File: config.mk
export PLATFORM = ihp-sg13g2
export DESIGN_NAME = reaction_display
export DESIGN_NICKNAME = d
export VERILOG_FILES = /design/src/rtl/reaction_pkg.sv /design/src/rtl/bin2bcd_seq.sv /design/src/rtl/reaction_display.sv
export SDC_FILE = /design/constraint.sdc
export NUM_CORES = 1
export LEC_CHECK = 0
export BUFFER_PORTS_ARGS = -buffer_cell sg13g2_buf_2
export CORE_ASPECT_RATIO = 1.75
export CORE_MARGIN = 20
export CORE_UTILIZATION = 60
export CTS_CLUSTER_DIAMETER = 150
export DETAILED_ROUTE_END_ITERATION = 10
export PLACE_DENSITY = 0.85
export SLEW_MARGIN = 10
export SYNTH_ARGS = -nofsm -noshare
export SYNTH_HDL_FRONTEND = slang
export SYNTH_SLANG_ARGS = --single-unit
File: constraint.sdc
create_clock -name clk -period 1.5 [get_ports clk]
set_clock_uncertainty 0.1 [all_clocks]
set_input_delay 0.15 -clock clk [delete_from_list [all_inputs] [get_ports clk]]
set_output_delay 0.15 -clock clk [all_outputs]
set_load 0.02 [all_outputs]
File: src/rtl/reaction_pkg.sv
// reaction_pkg: shared widths, FSM states and seven-segment encodings for the reaction display
package reaction_pkg;
  localparam int RT_WIDTH = 12;
  localparam int BCD_DIGITS = 4;
  localparam int BCD_WIDTH = 4 * BCD_DIGITS;
  localparam logic [6:0] SEG_BLANK = 7'b1111111;
  localparam logic [6:0] SEG_DIGIT [10] = '{
    7'b1000000, 7'b1111001, 7'b0100100, 7'b0110000, 7'b0011001,
    7'b0010010, 7'b0000010, 7'b1111000, 7'b0000000, 7'b0010000
  };
  typedef enum logic [1:0] {IDLE, CONVERT, SHOW} state_t;
endpackage

File: src/rtl/bin2bcd_seq.sv
// bin2bcd_seq: sequential shift-add-3 binary to BCD converter, one bit per cycle
module bin2bcd_seq
  import reaction_pkg::*;
(
  input  logic                 clk,
  input  logic                 rst,
  input  logic                 start,
  input  logic [RT_WIDTH-1:0]  bin,
  output logic                 busy,
  output logic                 done,
  output logic [BCD_WIDTH-1:0] bcd
);
  localparam int CW = $clog2(RT_WIDTH + 1);
  logic [RT_WIDTH-1:0] sr;
  logic [BCD_WIDTH-1:0] acc, adj;
  logic [CW-1:0] cnt;
  always_comb begin
    adj = acc;
    for (int i = 0; i < BCD_DIGITS; i++)
      adj[4*i +: 4] = acc[4*i +: 4] >= 4'd5 ? acc[4*i +: 4] + 4'd3 : acc[4*i +: 4];
  end
  // bcd is the accumulator after the current iteration, so done and bcd are valid together
  assign bcd = {adj[BCD_WIDTH-2:0], sr[RT_WIDTH-1]};
  assign busy = cnt != '0;
  assign done = cnt == CW'(1);
  always_ff @(posedge clk) begin
    if (rst) begin
      cnt <= '0;
      acc <= '0;
      sr <= '0;
    end else if (start) begin
      cnt <= CW'(RT_WIDTH);
      acc <= '0;
      sr <= bin;
    end else if (busy) begin
      cnt <= cnt - 1'b1;
      acc <= bcd;
      sr <= sr << 1;
    end
  end
endmodule

File: src/rtl/reaction_display.sv
// reaction_display: latches a reaction result, converts it to BCD and scans it onto a 4-digit display
module reaction_display
  import reaction_pkg::*;
#(
  parameter int SCAN_DIV = 50000
) (
  input  logic                clk,
  input  logic                rst,
  input  logic                load,
  input  logic [RT_WIDTH-1:0] rtime,
  input  logic                slow,
  output logic [6:0]          seg,
  output logic                dp,
  output logic [3:0]          an,
  output logic                busy
);
  localparam int PW = $clog2(SCAN_DIV);
  state_t state, state_n;
  logic start, done, slow_l, disp_slow, wrap, on, idle;
  logic [BCD_WIDTH-1:0] cvt_bcd, disp_bcd;
  logic [PW-1:0] pre;
  logic [1:0] dig, nd;
  logic [3:0] nib;
  assign start = load && state != CONVERT;
  always_comb begin
    state_n = state;
    if (state == CONVERT) state_n = done ? SHOW : CONVERT;
    else if (load) state_n = CONVERT;
  end
  always_ff @(posedge clk) state <= rst ? IDLE : state_n;
  bin2bcd_seq u_cvt (
    .clk(clk),
    .rst(rst),
    .start(start),
    .bin(rtime),
    .busy(busy),
    .done(done),
    .bcd(cvt_bcd)
  );
  always_ff @(posedge clk) begin
    if (rst) begin
      slow_l <= 1'b0;
      disp_bcd <= '0;
      disp_slow <= 1'b0;
    end else begin
      if (start) slow_l <= slow;
      if (done) begin
        disp_bcd <= cvt_bcd;
        disp_slow <= slow_l;
      end
    end
  end
  // outputs are computed for the digit the scan is about to move to
  assign wrap = pre == PW'(SCAN_DIV - 1);
  assign nd = dig + 2'd1;
  assign nib = disp_bcd[{nd, 2'b00} +: 4];
  assign idle = state == IDLE;
  assign on = !idle && (nd == 2'd0 || |(disp_bcd >> {nd, 2'b00}));
  always_ff @(posedge clk) begin
    if (rst) begin
      pre <= '0;
      dig <= 2'd0;
      an <= 4'b1111;
      seg <= SEG_BLANK;
      dp <= 1'b1;
    end else begin
      pre <= wrap ? '0 : pre + 1'b1;
      if (wrap) begin
        dig <= nd;
        an <= on ? ~(4'b0001 << nd) : 4'b1111;
        seg <= on && nib <= 4'd9 ? SEG_DIGIT[nib] : SEG_BLANK;
        dp <= !(on && nd == 2'd0 && disp_slow);
      end
    end
  end
endmodule

; After elaboration in Yosys (flattened, before gate mapping)
; Memories as Yosys holds them, arrays and structs flattened.
; Index checks and enable logic that the tools add are counted.
[classes]
addsub = 7
order_cmp = 6
eq_ne = 4
shift = 3
muxes = 15
n_bitwise = 2
reduce_logical = 16
[op_table]
columns = operator, n
row1 = $mux 12, 2
row2 = $mux 4, 6
row3 = $mux 7, 3
row4 = $add 16x1->16 const B, 1
row5 = $eq 16x16->1 const B, 1
row6 = $ge 4x3->1 const B, 4
row7 = $reduce_or 16->1, 1
row8 = $shiftx 16x5->4, 1
row9 = $shr 16x4->16, 1
row10 = $add 4x2->4 const B, 3
row11 = $mux 2, 3
row12 = $ge 5x5->1 const B, 1
row13 = $logic_and 1x1->1, 5
row14 = $not 4->5, 1
row15 = $eq 4x1->1 const B, 1
row16 = $le 4x4->1 const B, 1
row17 = $logic_not 2->1, 2
row18 = $not 4->4, 1
row19 = $reduce_bool 2->1, 2
row20 = $reduce_bool 4->1, 1
row21 = $reduce_or 2->1, 2
row22 = $shl 1x2->4 const A, 1
row23 = $sub 4x1->4 const B, 1
row24 = $add 3x2->3 const B, 1
row25 = 6 further kinds, 7
[totals]
regBits = 82
rom_bits = 112
inputBits = 16
output_inout_bits = 13
elab_cells = 67
mem_count = 1
[mem_list]
columns = name, depth, width, rd, rd_clocked_by_memory_dff, write_ports, line
row1 = (name not given), 16, 7, 1, 0, 0, reaction_display.sv:71  ; seg <= on && nib <= 4'd9 ? SEG_DIGIT[nib] : SEG_BLANK;

; Depth between registers and ports, before layout
; Gate-level depths: netlist of the first run.
[logic_depth]
depth_word = 8
depth_mapped = 8

; Cells and area by module
; Synthesis of the first run repeated with hierarchy kept, for this count alone.
[unflattened]
cells_unflattened = 490
hier_area_um2 = 8034.0
[by_module_without_submodules]
columns = mod, n_inst, cells_per_inst, area_each_um2
row1 = reaction_display, 1, 268, 4652.0
row2 = bin2bcd_seq, 1, 222, 3382.0

; Least setup slack after synthesis of the first run
; No wires, ideal clock.
[synth_path]
path_kind = register to register
start = register dig[0]
end = register seg[5]
setup_ns = 0.122
t_arrival_ns = 1.043
t_required_ns = 1.278
setup_slack_ns = 0.234
path_stages_with_launch = 9
n_path_buf = 3
synth_period_minus_slack_ns = 1.266
cell_sequence = dfrbpq_1 buf_8 mux4_1 buf_2 or2_1 nand2_1 and4_1 buf_2 a21oi_1
[synth_between]
elab_chain_len = 7
word_cells_on_any_way = 14
[synth_rtl]
columns = item, line
row1 = start: declaration, reaction_display.sv:22  ; logic [1:0] dig, nd;
row2 = start signal: assignment, reaction_display.sv:69  ; dig <= nd;
row3 = $add 2x1->2 *, reaction_display.sv:55  ; assign nd = dig + 2'd1;
row4 = $shiftx 16x5->4 or $shr 16x4->16 (tied branches), "reaction_display.sv:56, reaction_display.sv:58"
row5 = $not 4->5 (not written as such) or $reduce_or 16->1 (tied branches), "reaction_display.sv:71, reaction_display.sv:58"
row6 = $mem_v2 16x7 or $logic_or 1x1->1 (tied branches), -
row7 = $mux 7 (not written as such) or $logic_and 1x1->1 (tied branches), "reaction_display.sv:71, reaction_display.sv:58"
row8 = $mux 7 (not written as such) or $logic_and 1x1->1 (tied branches), reaction_display.sv:71
row9 = $mux 7 *, reaction_display.sv:71
row10 = end signal: assignment, reaction_display.sv:71
row11 = end: declaration, reaction_display.sv:12  ; output logic [6:0] seg,
; Every way passes the cells marked *; elsewhere a longest branch is shown, timed or not. The select of a mux whose other input is x is not followed.
; A chain may end at the register's enable or synchronous reset.

; Worst setup path after layout of the first run
[layout_path]
start = register pre[0]
end = register pre[9]
[layout_between]
elab_chain_len = 2
word_cells_on_any_way = 3
[layout_rtl]
columns = item, line
row1 = start: declaration, reaction_display.sv:21  ; logic [PW-1:0] pre;
row2 = start signal: assignment, reaction_display.sv:67  ; pre <= wrap ? '0 : pre + 1'b1;
row3 = "parallel branches: the longest is 2 deep, another holds $add 16x1->16", -
; Several ways; the timed one is not identified.

==> results of run 1 <==
==> area by class of cell <==
cell class / count / area share (%)
Tie cell: 82 / 6.097
Multi-Input combinational cell: 366 / 34.35
Clock buffer: 17 / 7.677
Sequential cell: 82 / 41.15
Inverter: 15 / 0.8364
Timing Repair Buffer: 94 / 9.108
Clock inverter: 14 / 0.7807
==> what timing repair did <==
item / 4_1_cts / 5_1_grt
hold endpoints to repair: 15 / 0
gates resized for setup: 0 / 3
setup buffers: 0 / 5
endpoints found under the setup margin: 0 / 16
hold buffers: 15 / 0
==> worst max-delay path: cells and delay by family (launching register included) <==
family | cells | cell delay [ns]
compound gates | 1 | 0.16
buf+inv | 2 | 0.33
flops | 1 | 0.23
simple gates | 3 | 0.47
==> state kept, by name, indices dropped and copies added, names as in the netlist <==
register   count
dp             1
u_cvt.sr      12
an             4
u_cvt.cnt      4
u_cvt.acc     16
slow_l         1
disp_slow      1
disp_bcd      16
pre           16
state          2
seg            7
dig            2
==> how the worst max path moves through the flow <==
stage | from | endpoint | slack, ns | depth (start not counted)
3_5_place_dp | pre[0]$_SDFF_PP0_ | pre[10]$_SDFF_PP0_ | 0.1 | 6
2_1_floorplan | dig[0]$_SDFFE_PP0P_ | seg[5]$_SDFFE_PP1P_ | 0.23 | 8
5_1_grt | dig[0]$_SDFFE_PP0P_ | seg[0]$_SDFFE_PP1P_ | 0.01 | 5
6_report | pre[0]$_SDFF_PP0_ | pre[9]$_SDFF_PP0_ | 0.09 | 6
4_1_cts | pre[0]$_SDFF_PP0_ | pre[13]$_SDFF_PP0_ | 0.01 | 6
3_3_place_gp | pre[0]$_SDFF_PP0_ | seg[0]$_SDFFE_PP1P_ | 0.15 | 5
==> stage by stage <==
stage	hold WS [ns]	util, %	cell area [sq um]	power [mW]	std cells
2_1_floorplan	0.1558	-	8395	3.525	588
3_3_place_gp	0.1876	68.29	8649	3.656	619
3_5_place_dp	0.1887	68.29	8649	3.676	619
4_1_cts	0.1966	76.74	9720	6.050	665
5_1_grt	0.2109	77.07	9761	6.221	670
6_report	0.2003	77.07	9761	6.032	670
==> logic make-up after synthesis <==
logic type | after synthesis
other | 1
buffers and inverters | 58
AOI/OAI and AO/OA | 94
and+or+nand+nor | 246
xor gates and xnor gates | 22
DFF | 82
muxes | 4
==> per-layer routing <==
layer   global-route usage [%]  up-vias  part of all wire, %
Metal2                   25.35     1690                   59
Metal3                   9.214      188                   31
Metal1                       -     1993                    -
Metal5                       0        -                    0
Metal4                  0.3333        0                  9.2
==> power by group <==
group / internal [mW] / switching [mW]
logic: 0.225 / 0.342
registers: 3.06 / 0.0709
clock network: 1.62 / 0.708
total: 4.91 / 1.12
==> cell usage in the layout, fill, tap and decap left out <==
cell           synthesis  layout
a21o_1                 2       2
a21oi_1               57      57
a221oi_1               2       2
a22oi_1                5       5
and2_1                 8       8
and3_1                 2       2
and4_1                 2       1
and4_2                 0       1
buf_1                 33      43
buf_16                 0      16
buf_2                  8      35
buf_4                  1       1
buf_8                  1       1
dfrbpq_1              82      82
dlygate4sd3_1          0      15
inv_1                 15      29
mux4_1                 4       4
nand2_1               65      65
nand2b_1               5       5
nand3_1               10      10
nand3b_1               1       1
nand4_1                5       5
nor2_1               106     106
nor2b_1                4       4
nor3_1                27      27
nor4_1                 3       3
nor4_2                 2       2
o21ai_1               28      28
or2_1                  3       3
or4_1                  3       3
tiehi                  1      82
xnor2_1               16      16
xor2_1                 6       6
==> run metrics, run 1 <==
Synth area leader=dfrbpq_1; Yosys top cell area share=51.45%; Synth Cell Area=0.007807 sq mm; synth cell count leaders=nor2_1 (106), dfrbpq_1 (82), nand2_1 (65); fin. max-slew vios=0; nets@finish=674; Ant. Diodes=0; Worst-Skew Late Latency=0.29 ns; Slew HR=90.64%; synth top area cells=dfrbpq_1 (51%), nor2_1 (9.9%), a21oi_1 (6.6%); Setup crit end kind=flop; CP Data Required Time=1.57 ns; CORE AREA=0.01267 sq mm; Mean Syn Cell Area=15.40 sq um; DR WL Metal3=4.284 mm; GPL Wtd Cong=0.4948; Num CTS Buffers=17; Main synth FF type=dfrbpq_1; most common cell in the netlist=nor2_1; Die Span X=126.2 microns; clock sink total=82; largest net degree at the start of global routing=17; proportion of layout cells with a drive suffix above 1=8.358%; Startpoint Class=flop; Hold Crit Class=reg -> reg; Vias=3871; DR WL Metal4=1.256 mm; post-synthesis sequential element count=82; IO Count=29; FMAX=0.7072 GHz; Slowest-stage cell, CP=dfrbpq_1; mux contribution to synthesized area=1.952%; R2R depth=6; vias in the first global route=3565; row cnt=39; MaxCap Viol Count=0; Max FO, Critical Path=5; remaining antenna violation count=0; compound-gate portion of the synthesized area=11.27%; synth warn=1; violated checks=max-fanout violations; xor/xnor share of the synthesized area=4.090%; Layout area overhead=25.03%; max-fanout violation count=1; VDD IR-drop max=9485 uV; wire per inst=20.34 microns; max incr delay on CP=0.23 ns; Worst Hold Path Cells=2; register area share after synthesis=51.45%; Post-Route WL=13.63 mm; crit path kind=reg -> reg; initial antenna violation count=0; post-route setup slack=0.08597 ns; R2R Path Start=pre[0]$_SDFF_PP0_; global-route wire length before repair=22.10 mm; Reg clk slew, reported paths=0.03 ns; dpl ws=0.09619 ns; fillers=518; Pwr Density=617.9 mW/mm^2; CTS H-tree lvls=4; Final setup viols=0; Vias/cell=5.778; largest family of logic cells by synthesized area=simple AND/OR/NAND/NOR gates; TritonRoute pass-1 iters=4; flip-flop and latch area=0.004017 sq mm; r2r setup slk=0.09 ns; CTS root buffer=buf_8; Hold Vio Cnt, Final=0; Yosys cell types=30; grt ovf=0; Tapcell Cnt=0; Metal2 Routed Length=8.085 mm; setup TNS=0 ns; starting density of the core=61.64%; area occupied by multi-input gates=0.003353 sq mm; die area=0.02410 sq mm; CTS tree=built; total track usage=8.192%; Die Y=190.9 microns; critical path arrival=1.49 ns; cell mode on critical path=buf_1; critical-path cell list=and4_2 > nand4_1 > o21ai_1 > buf_1 > buf_1 > nor2_1; Post-Syn Instances=507; RSZ-0062 raised after global routing=false; First DRT Iteration DRCs=262; Leak Pwr=247.8 nW; Period minus WS final=1.414 ns; Residual DRC=0; Reg-to-Reg End=pre[9]$_SDFF_PP0_; PortBufs=28; Final period util=94.27%; HP Start=slow_l$_SDFFE_PP0P_; Simple-Gate Fraction of Synth Area=25.61%; DP HPWL=9.798 mm; CTS Buffer Depth=2; outcome=finished, violations left; Hold Crit Endpoint=disp_slow$_SDFFE_PP0P_; worst-margin pin slew=0.2346 ns
No activity file was read; power rests on OpenSTA's default activity.
==> inputs of run 2 (changes only) <==
Settings changed: CORE_UTILIZATION 60 to 54, PLACE_DENSITY 0.85 to 0.81.
Clock period 1.5 ns to 1.3 ns, I/O delays scaled along.
==> run metrics, run 2 (synthesis results as in run 1) <==
fin area=0.009977 sq mm (+2.2%); Leak Pwr=321.0 nW (+30%); TritonRoute pass-1 iters=5 (+1); Hold Crit Class=reg -> reg; Pwr Density=700.3 mW/mm^2 (+13%); Metal2 Track Usage GR=23.00% (-2.4 points); CTS root buffer=buf_8; Worst-Skew Late Latency=0.30 ns (about the same); final std cells w/o fill=687 (+2.5%); Worst Hold Path Cells=2 (unchanged); CTS Buffer Depth=2 (unchanged); Inst Count DP=633 (+2.3%); initial antenna violation count=0 (unchanged); DP HPWL=10.04 mm (+2.4%); die area=0.02606 sq mm (+8.1%); Reg-to-Reg End=dig[1]$_SDFFE_PP0P_; critical-path cell list=and4_2 > nand4_1 > buf_2 > buf_1 > buf_1 > nor3_1 > xnor2_1 > nor2_1; fin. max-slew vios=0 (unchanged); Period minus WS final=1.279 ns (-0.1355 ns); worst-margin pin slew=0.2151 ns (-0.01947 ns); violated checks=max-fanout violations; Crit path max-delay family=simple AND/OR/NAND/NOR gates; Setup crit end kind=flop; R2R depth=8 (+2); CORE AREA=0.01406 sq mm (+11%); Vias=3802 (-1.8%); Layout area overhead=27.79%; Die Y=199.1 microns (+4.3%); Residual DRC=0 (unchanged); Metal4 usage=0% (-0.33 points); First DRT Iteration DRCs=182 (-31%); most common cell after layout, fill and taps aside=nor2_1; GRT Max-Usage Layer=Metal2; largest net degree at the start of global routing=17 (unchanged); Slowest-stage cell, CP=and4_2; Post-Route WL=13.39 mm (-1.7%); Hold Vio Cnt, Final=0 (unchanged); GPL Wtd Cong=0.4886 (-1.3%); dpl ws=-0.02345 ns (-0.1196 ns); clock sink total=82 (unchanged); max incr delay on CP=0.21 ns (-0.02 ns); Tapcell Cnt=0 (unchanged); starting density of the core=55.53% (-6.1 points); wire per inst=19.49 microns (-4.2%); max-fanout violation count=1 (unchanged); CP Buf/Inv Count=3 (+1); total track usage=7.272% (-0.92 points); nets@finish=691 (+2.5%); Metal3 Use GR=8.204% (-1.0 points); grt ovf=0 (unchanged); CTS tree=built; CP Data Required Time=1.38 ns (-0.19 ns); Reg clk slew, reported paths=0.03 ns (about the same); Final period util=98.35% (+4.1 points); post-route setup slack=0.02145 ns (-0.06452 ns); Max FO, Critical Path=4 (-1); Num CTS Buffers=17 (unchanged); Hold Crit Endpoint=seg[4]$_SDFFE_PP1P_; proportion of layout cells with a drive suffix above 1=10.33% (+2.0 points); final core utilization=70.96% (-6.1 points); Vias/cell=5.534 (-4.2%); cell mode on critical path=buf_1; CTS H-tree lvls=4 (unchanged); row cnt=41 (+5.1%); Ant. Diodes=0 (unchanged); vias in the first global route=3533 (-0.90%); PortBufs=28 (unchanged); R2R Path Start=pre[0]$_SDFF_PP0_; critical path arrival=1.36 ns (-0.13 ns); global-route wire length before repair=21.45 mm (-3.0%); MaxCap Viol Count=0 (unchanged); outcome=finished, violations left; most frequent cells in the layout=nor2_1 (104), tiehi (82), dfrbpq_1 (78); Slew HR=91.42% (+0.78 points); Placed Instance Area=0.008782 sq mm (+1.5%); Final setup viols=0 (unchanged); Design Power=6.987 mW (+16%); HP Start=seg[4]$_SDFFE_PP1P_; Startpoint Class=flop; crit path kind=reg -> reg; r2r setup slk=0.02 ns (-0.06 ns); remaining antenna violation count=0 (unchanged); VDD IR-drop max=6546 uV (-31%); Die Span X=130.9 microns (+3.7%); IO Count=29 (unchanged); FMAX=0.7821 GHz (+11%); Top Registers=disp_bcd: 16 flops, pre: 16 flops, u_cvt.acc: 16 flops
run 2: cell count changes in the layout (fill, tap and decap cells not counted), sizes merged:
cell | before | now
buf | 96 | 113
run 2: area by class of cell:
type	count	area [sq um]
Tie cell	82	595.1
Sequential cell	82	4024
Multi-Input combinational cell	366	3377
Inverter	15	81.65
Fill cell	635	4082
Clock buffer	17	749.3
Timing Repair Buffer	111	1074
Clock inverter	14	76.20
run 2: worst max path at each step:
stage,start,end,slack [ns],depth (start not counted)
2_1_floorplan,dig[0]$_SDFFE_PP0P_,seg[5]$_SDFFE_PP1P_,0.03,8
4_1_cts,pre[3]$_SDFF_PP0_,pre[15]$_SDFF_PP0_,-0.003,5
6_report,pre[0]$_SDFF_PP0_,dig[1]$_SDFFE_PP0P_,0.02,8
5_1_grt,pre[1]$_SDFF_PP0_,dig[1]$_SDFFE_PP0P_,-0.05,8
3_3_place_gp,dig[0]$_SDFFE_PP0P_,an[1]$_SDFFE_PP1P_,0.04,6
3_5_place_dp,dig[0]$_SDFFE_PP0P_,an[1]$_SDFFE_PP1P_,-0.02,6
run 2: repair_timing:
| item | in CTS | in global routing |
|---|---|---|
| gates cloned | 0 | 0 |
| endpoints found under the hold margin | 17 | 0 |
| setup endpoints to repair | 10 | 32 |
| pin swaps | 0 | 6 |
| gates resized for setup | 7 | 11 |
| hold buffers | 15 | 0 |
| setup buffers | 0 | 8 |
run 2: metal layers:
layer | part of all wire (%) | wire length, microns
Metal5 | 0 | 0
Metal4 | 4.2 | 558
Metal3 | 32 | 4344
Metal2 | 63 | 8487
run 2: worst register-to-register path, delay by kind of cell (launching register included):
family                 cells  stage delay [ns]
buffers and inverters      3             0.27
XOR/XNOR                   1             0.11
flip-flops                 1             0.18
AND/OR/NAND/NOR            4             0.50
run 2: metrics by stage:
stage	TNS, ns	hold slack (ns)
final	0	0.2027
after floorplan	0	0.1358
after detailed placement	-0.08820	0.1860
after CTS	-0.003020	0.1941
after global routing	-0.2980	0.2228
after global placement	0	0.1827
run 2: report_power, final:
group | switching [mW] | internal [mW] | total [mW]
clock network | 0.813 | 1.87 | 2.69
logic | 0.397 | 0.286 | 0.683
registers | 0.0805 | 3.54 | 3.62
total | 1.29 | 5.70 | 6.99
==> inputs of run 3 (changes only) <==
Settings changed: CORE_MARGIN 20 to 18.
==> run metrics, run 3 (synthesis results as in run 1) <==
proportion of layout cells with a drive suffix above 1=15.64% (+5.3 points); Tapcell Cnt=0 (unchanged); largest net degree at the start of global routing=17 (unchanged); Max FO, Critical Path=6 (+2); IO Count=29 (unchanged); CTS Buffer Depth=2 (unchanged); Startpoint Class=flop; vias in the first global route=3574 (+1.2%); CTS H-tree lvls=4 (unchanged); TritonRoute pass-1 iters=4 (-1); VDD IR-drop max=7663 uV (+17%); violated checks=max-fanout violations; Hold Vio Cnt, Final=0 (unchanged); Reg-to-Reg End=pre[4]$_SDFF_PP0_; final std cells w/o fill=697 (+1.5%); GPL Wtd Cong=0.4731 (-3.2%); Slew HR=90.48% (-0.95 points); outcome=finished, violations left; Die Span X=126.9 microns (-3.1%); die area=0.02475 sq mm (-5.0%); starting density of the core=55.83% (+0.30 points); CTS tree=built; fillers=556 (-12%); First DRT Iteration DRCs=264 (+45%); Reg clk slew, reported paths=0.03 ns (about the same); Metal2 Routed Length=8.863 mm (+4.4%); Final setup viols=0 (unchanged); Hold Crit Class=in -> reg; dpl ws=-0.04187 ns (-0.01841 ns); global-route wire length before repair=21.48 mm (+0.14%); RSZ-0062 raised after global routing=true; initial antenna violation count=0 (unchanged); total track usage=7.633% (+0.36 points); crit path kind=reg -> reg; max-fanout violation count=1 (unchanged); Design Power=7.074 mW (+1.2%); Period minus WS final=1.296 ns (+0.01758 ns); fin. max-slew vios=0 (unchanged); remaining antenna violation count=0 (unchanged); CP Data Required Time=1.37 ns (about the same); Placed Instance Area=0.008802 sq mm (+0.23%); Vias=3895 (+2.4%); Vias/cell=5.588 (+0.98%); Layout area overhead=31.26%; Worst-Skew Late Latency=0.30 ns (about the same); R2R Path Start=pre[0]$_SDFF_PP0_; clock sink total=82 (unchanged); wire per inst=20.04 microns (+2.8%); Final period util=99.70% (+1.4 points); most common cell after layout, fill and taps aside=nor2_1; Die Y=195.1 microns (-2.0%); critical path arrival=1.37 ns (about the same); Post-Route WL=13.97 mm (+4.3%); final core utilization=73.27% (+2.3 points); r2r setup slk=0.004 ns (-0.02 ns); Inst Count DP=636 (+0.47%); DR WL Metal4=741 microns (+33%); Ant. Diodes=0 (unchanged); Top Registers=disp_bcd: 16 flops, pre: 16 flops, u_cvt.acc: 16 flops; row cnt=41 (unchanged); Pwr Density=690.3 mW/mm^2 (-1.4%); post-route setup slack=0.003870 ns (-0.01758 ns); R2R depth=6 (-2); FMAX=0.7715 GHz (-1.4%); Leak Pwr=314.7 nW (-2.0%); worst-margin pin slew=0.2388 ns (+0.02371 ns); Setup crit end kind=flop; fin area=0.01025 sq mm (+2.7%); CORE AREA=0.01399 sq mm (-0.53%); PortBufs=28 (unchanged); end of the critical path=pre[4]$_SDFF_PP0_; grt ovf=0 (unchanged); DP HPWL=9.815 mm (-2.2%); nets@finish=701 (+1.4%); DR WL Metal3=4.360 mm (+0.37%); Num CTS Buffers=17 (unchanged); Residual DRC=0 (unchanged); MaxCap Viol Count=0 (unchanged); CTS root buffer=buf_8; Worst Setup SP=pre[0]$_SDFF_PP0_; most frequent cells in the layout=nor2_1 (89), tiehi (82), dfrbpq_1 (73)
[run 3: changes by cell type in the layout (fill, tap and decap cells not counted), moves of 6 or more]
| cell | before | now |
|---|---|---|
| buf_1 | 54 | 61 |
| a21oi_2 | 0 | 9 |
| a21oi_1 | 57 | 48 |
| buf_8 | 3 | 9 |
| nor2_1 | 104 | 89 |
| nor2_2 | 2 | 17 |
[run 3: report_power, final]
| group | internal (mW) | switching [mW] | total (mW) |
|---|---|---|---|
| Combinational | 0.341 | 0.420 | 0.761 |
| Sequential | 3.54 | 0.0795 | 3.62 |
| Clock | 1.87 | 0.822 | 2.69 |
[run 3: worst min-delay path by stage]
stage,to,cells after the start,startpoint,slack [ns]
6_report,an[0]$_SDFFE_PP1P_,3,rst,0.04
2_1_floorplan,slow_l$_SDFFE_PP0P_,2,slow,0.14
3_5_place_dp,disp_bcd[5]$_SDFFE_PP0P_,2,disp_bcd[5]$_SDFFE_PP0P_,0.19
4_1_cts,an[0]$_SDFFE_PP1P_,3,rst,0.02
3_3_place_gp,disp_bcd[5]$_SDFFE_PP0P_,2,disp_bcd[5]$_SDFFE_PP0P_,0.19
5_1_grt,an[0]$_SDFFE_PP1P_,3,rst,0.03
[run 3: repair_timing]
item                                    in CTS  in global routing
resized for setup                            6                 51
setup buffers                                3                 14
endpoints found under the setup margin      12                 36
hold endpoints to repair                    15                  0
pin swaps                                    1                 19
hold buffers                                14                  0
[run 3: layout make-up]
| class | count | area [sq um] | share of cell area, % |
|---|---|---|---|
| clock buffers | 17 | 749.3 | 7.312 |
| repair buffers | 121 | 1210 | 11.81 |
| tie cells | 82 | 595.1 | 5.807 |
| multi-input cells | 366 | 3498 | 34.14 |
| clock inverters | 14 | 76.20 | 0.7436 |
| inverters | 15 | 85.28 | 0.8322 |
| flip-flops and latches | 82 | 4033 | 39.36 |
[run 3: stage by stage]
stage,setup TNS (ns),hold slack [ns]
after floorplan,0,0.1358
after global placement,0,0.1854
after detailed placement,-0.2716,0.1880
after CTS,-0.02683,0.02200
after global routing,-1.697,0.03058
final,0,0.04020
[run 3: per-layer routing]
metal / GRT usage [%] / share of wire [%]
Metal2: 23.28 / 63
Metal3: 8.639 / 31
Metal4: 0.2412 / 5.3
Metal5: 0 / 0
[run 3: worst max-delay path, cell delays in order (launching register included)]
cell and delay (ns):
dfrbpq_2 0.18, and4_2 0.22, nand4_1 0.17, o21ai_1 0.19, buf_2 0.17, buf_1 0.10, nor2_1 0.05
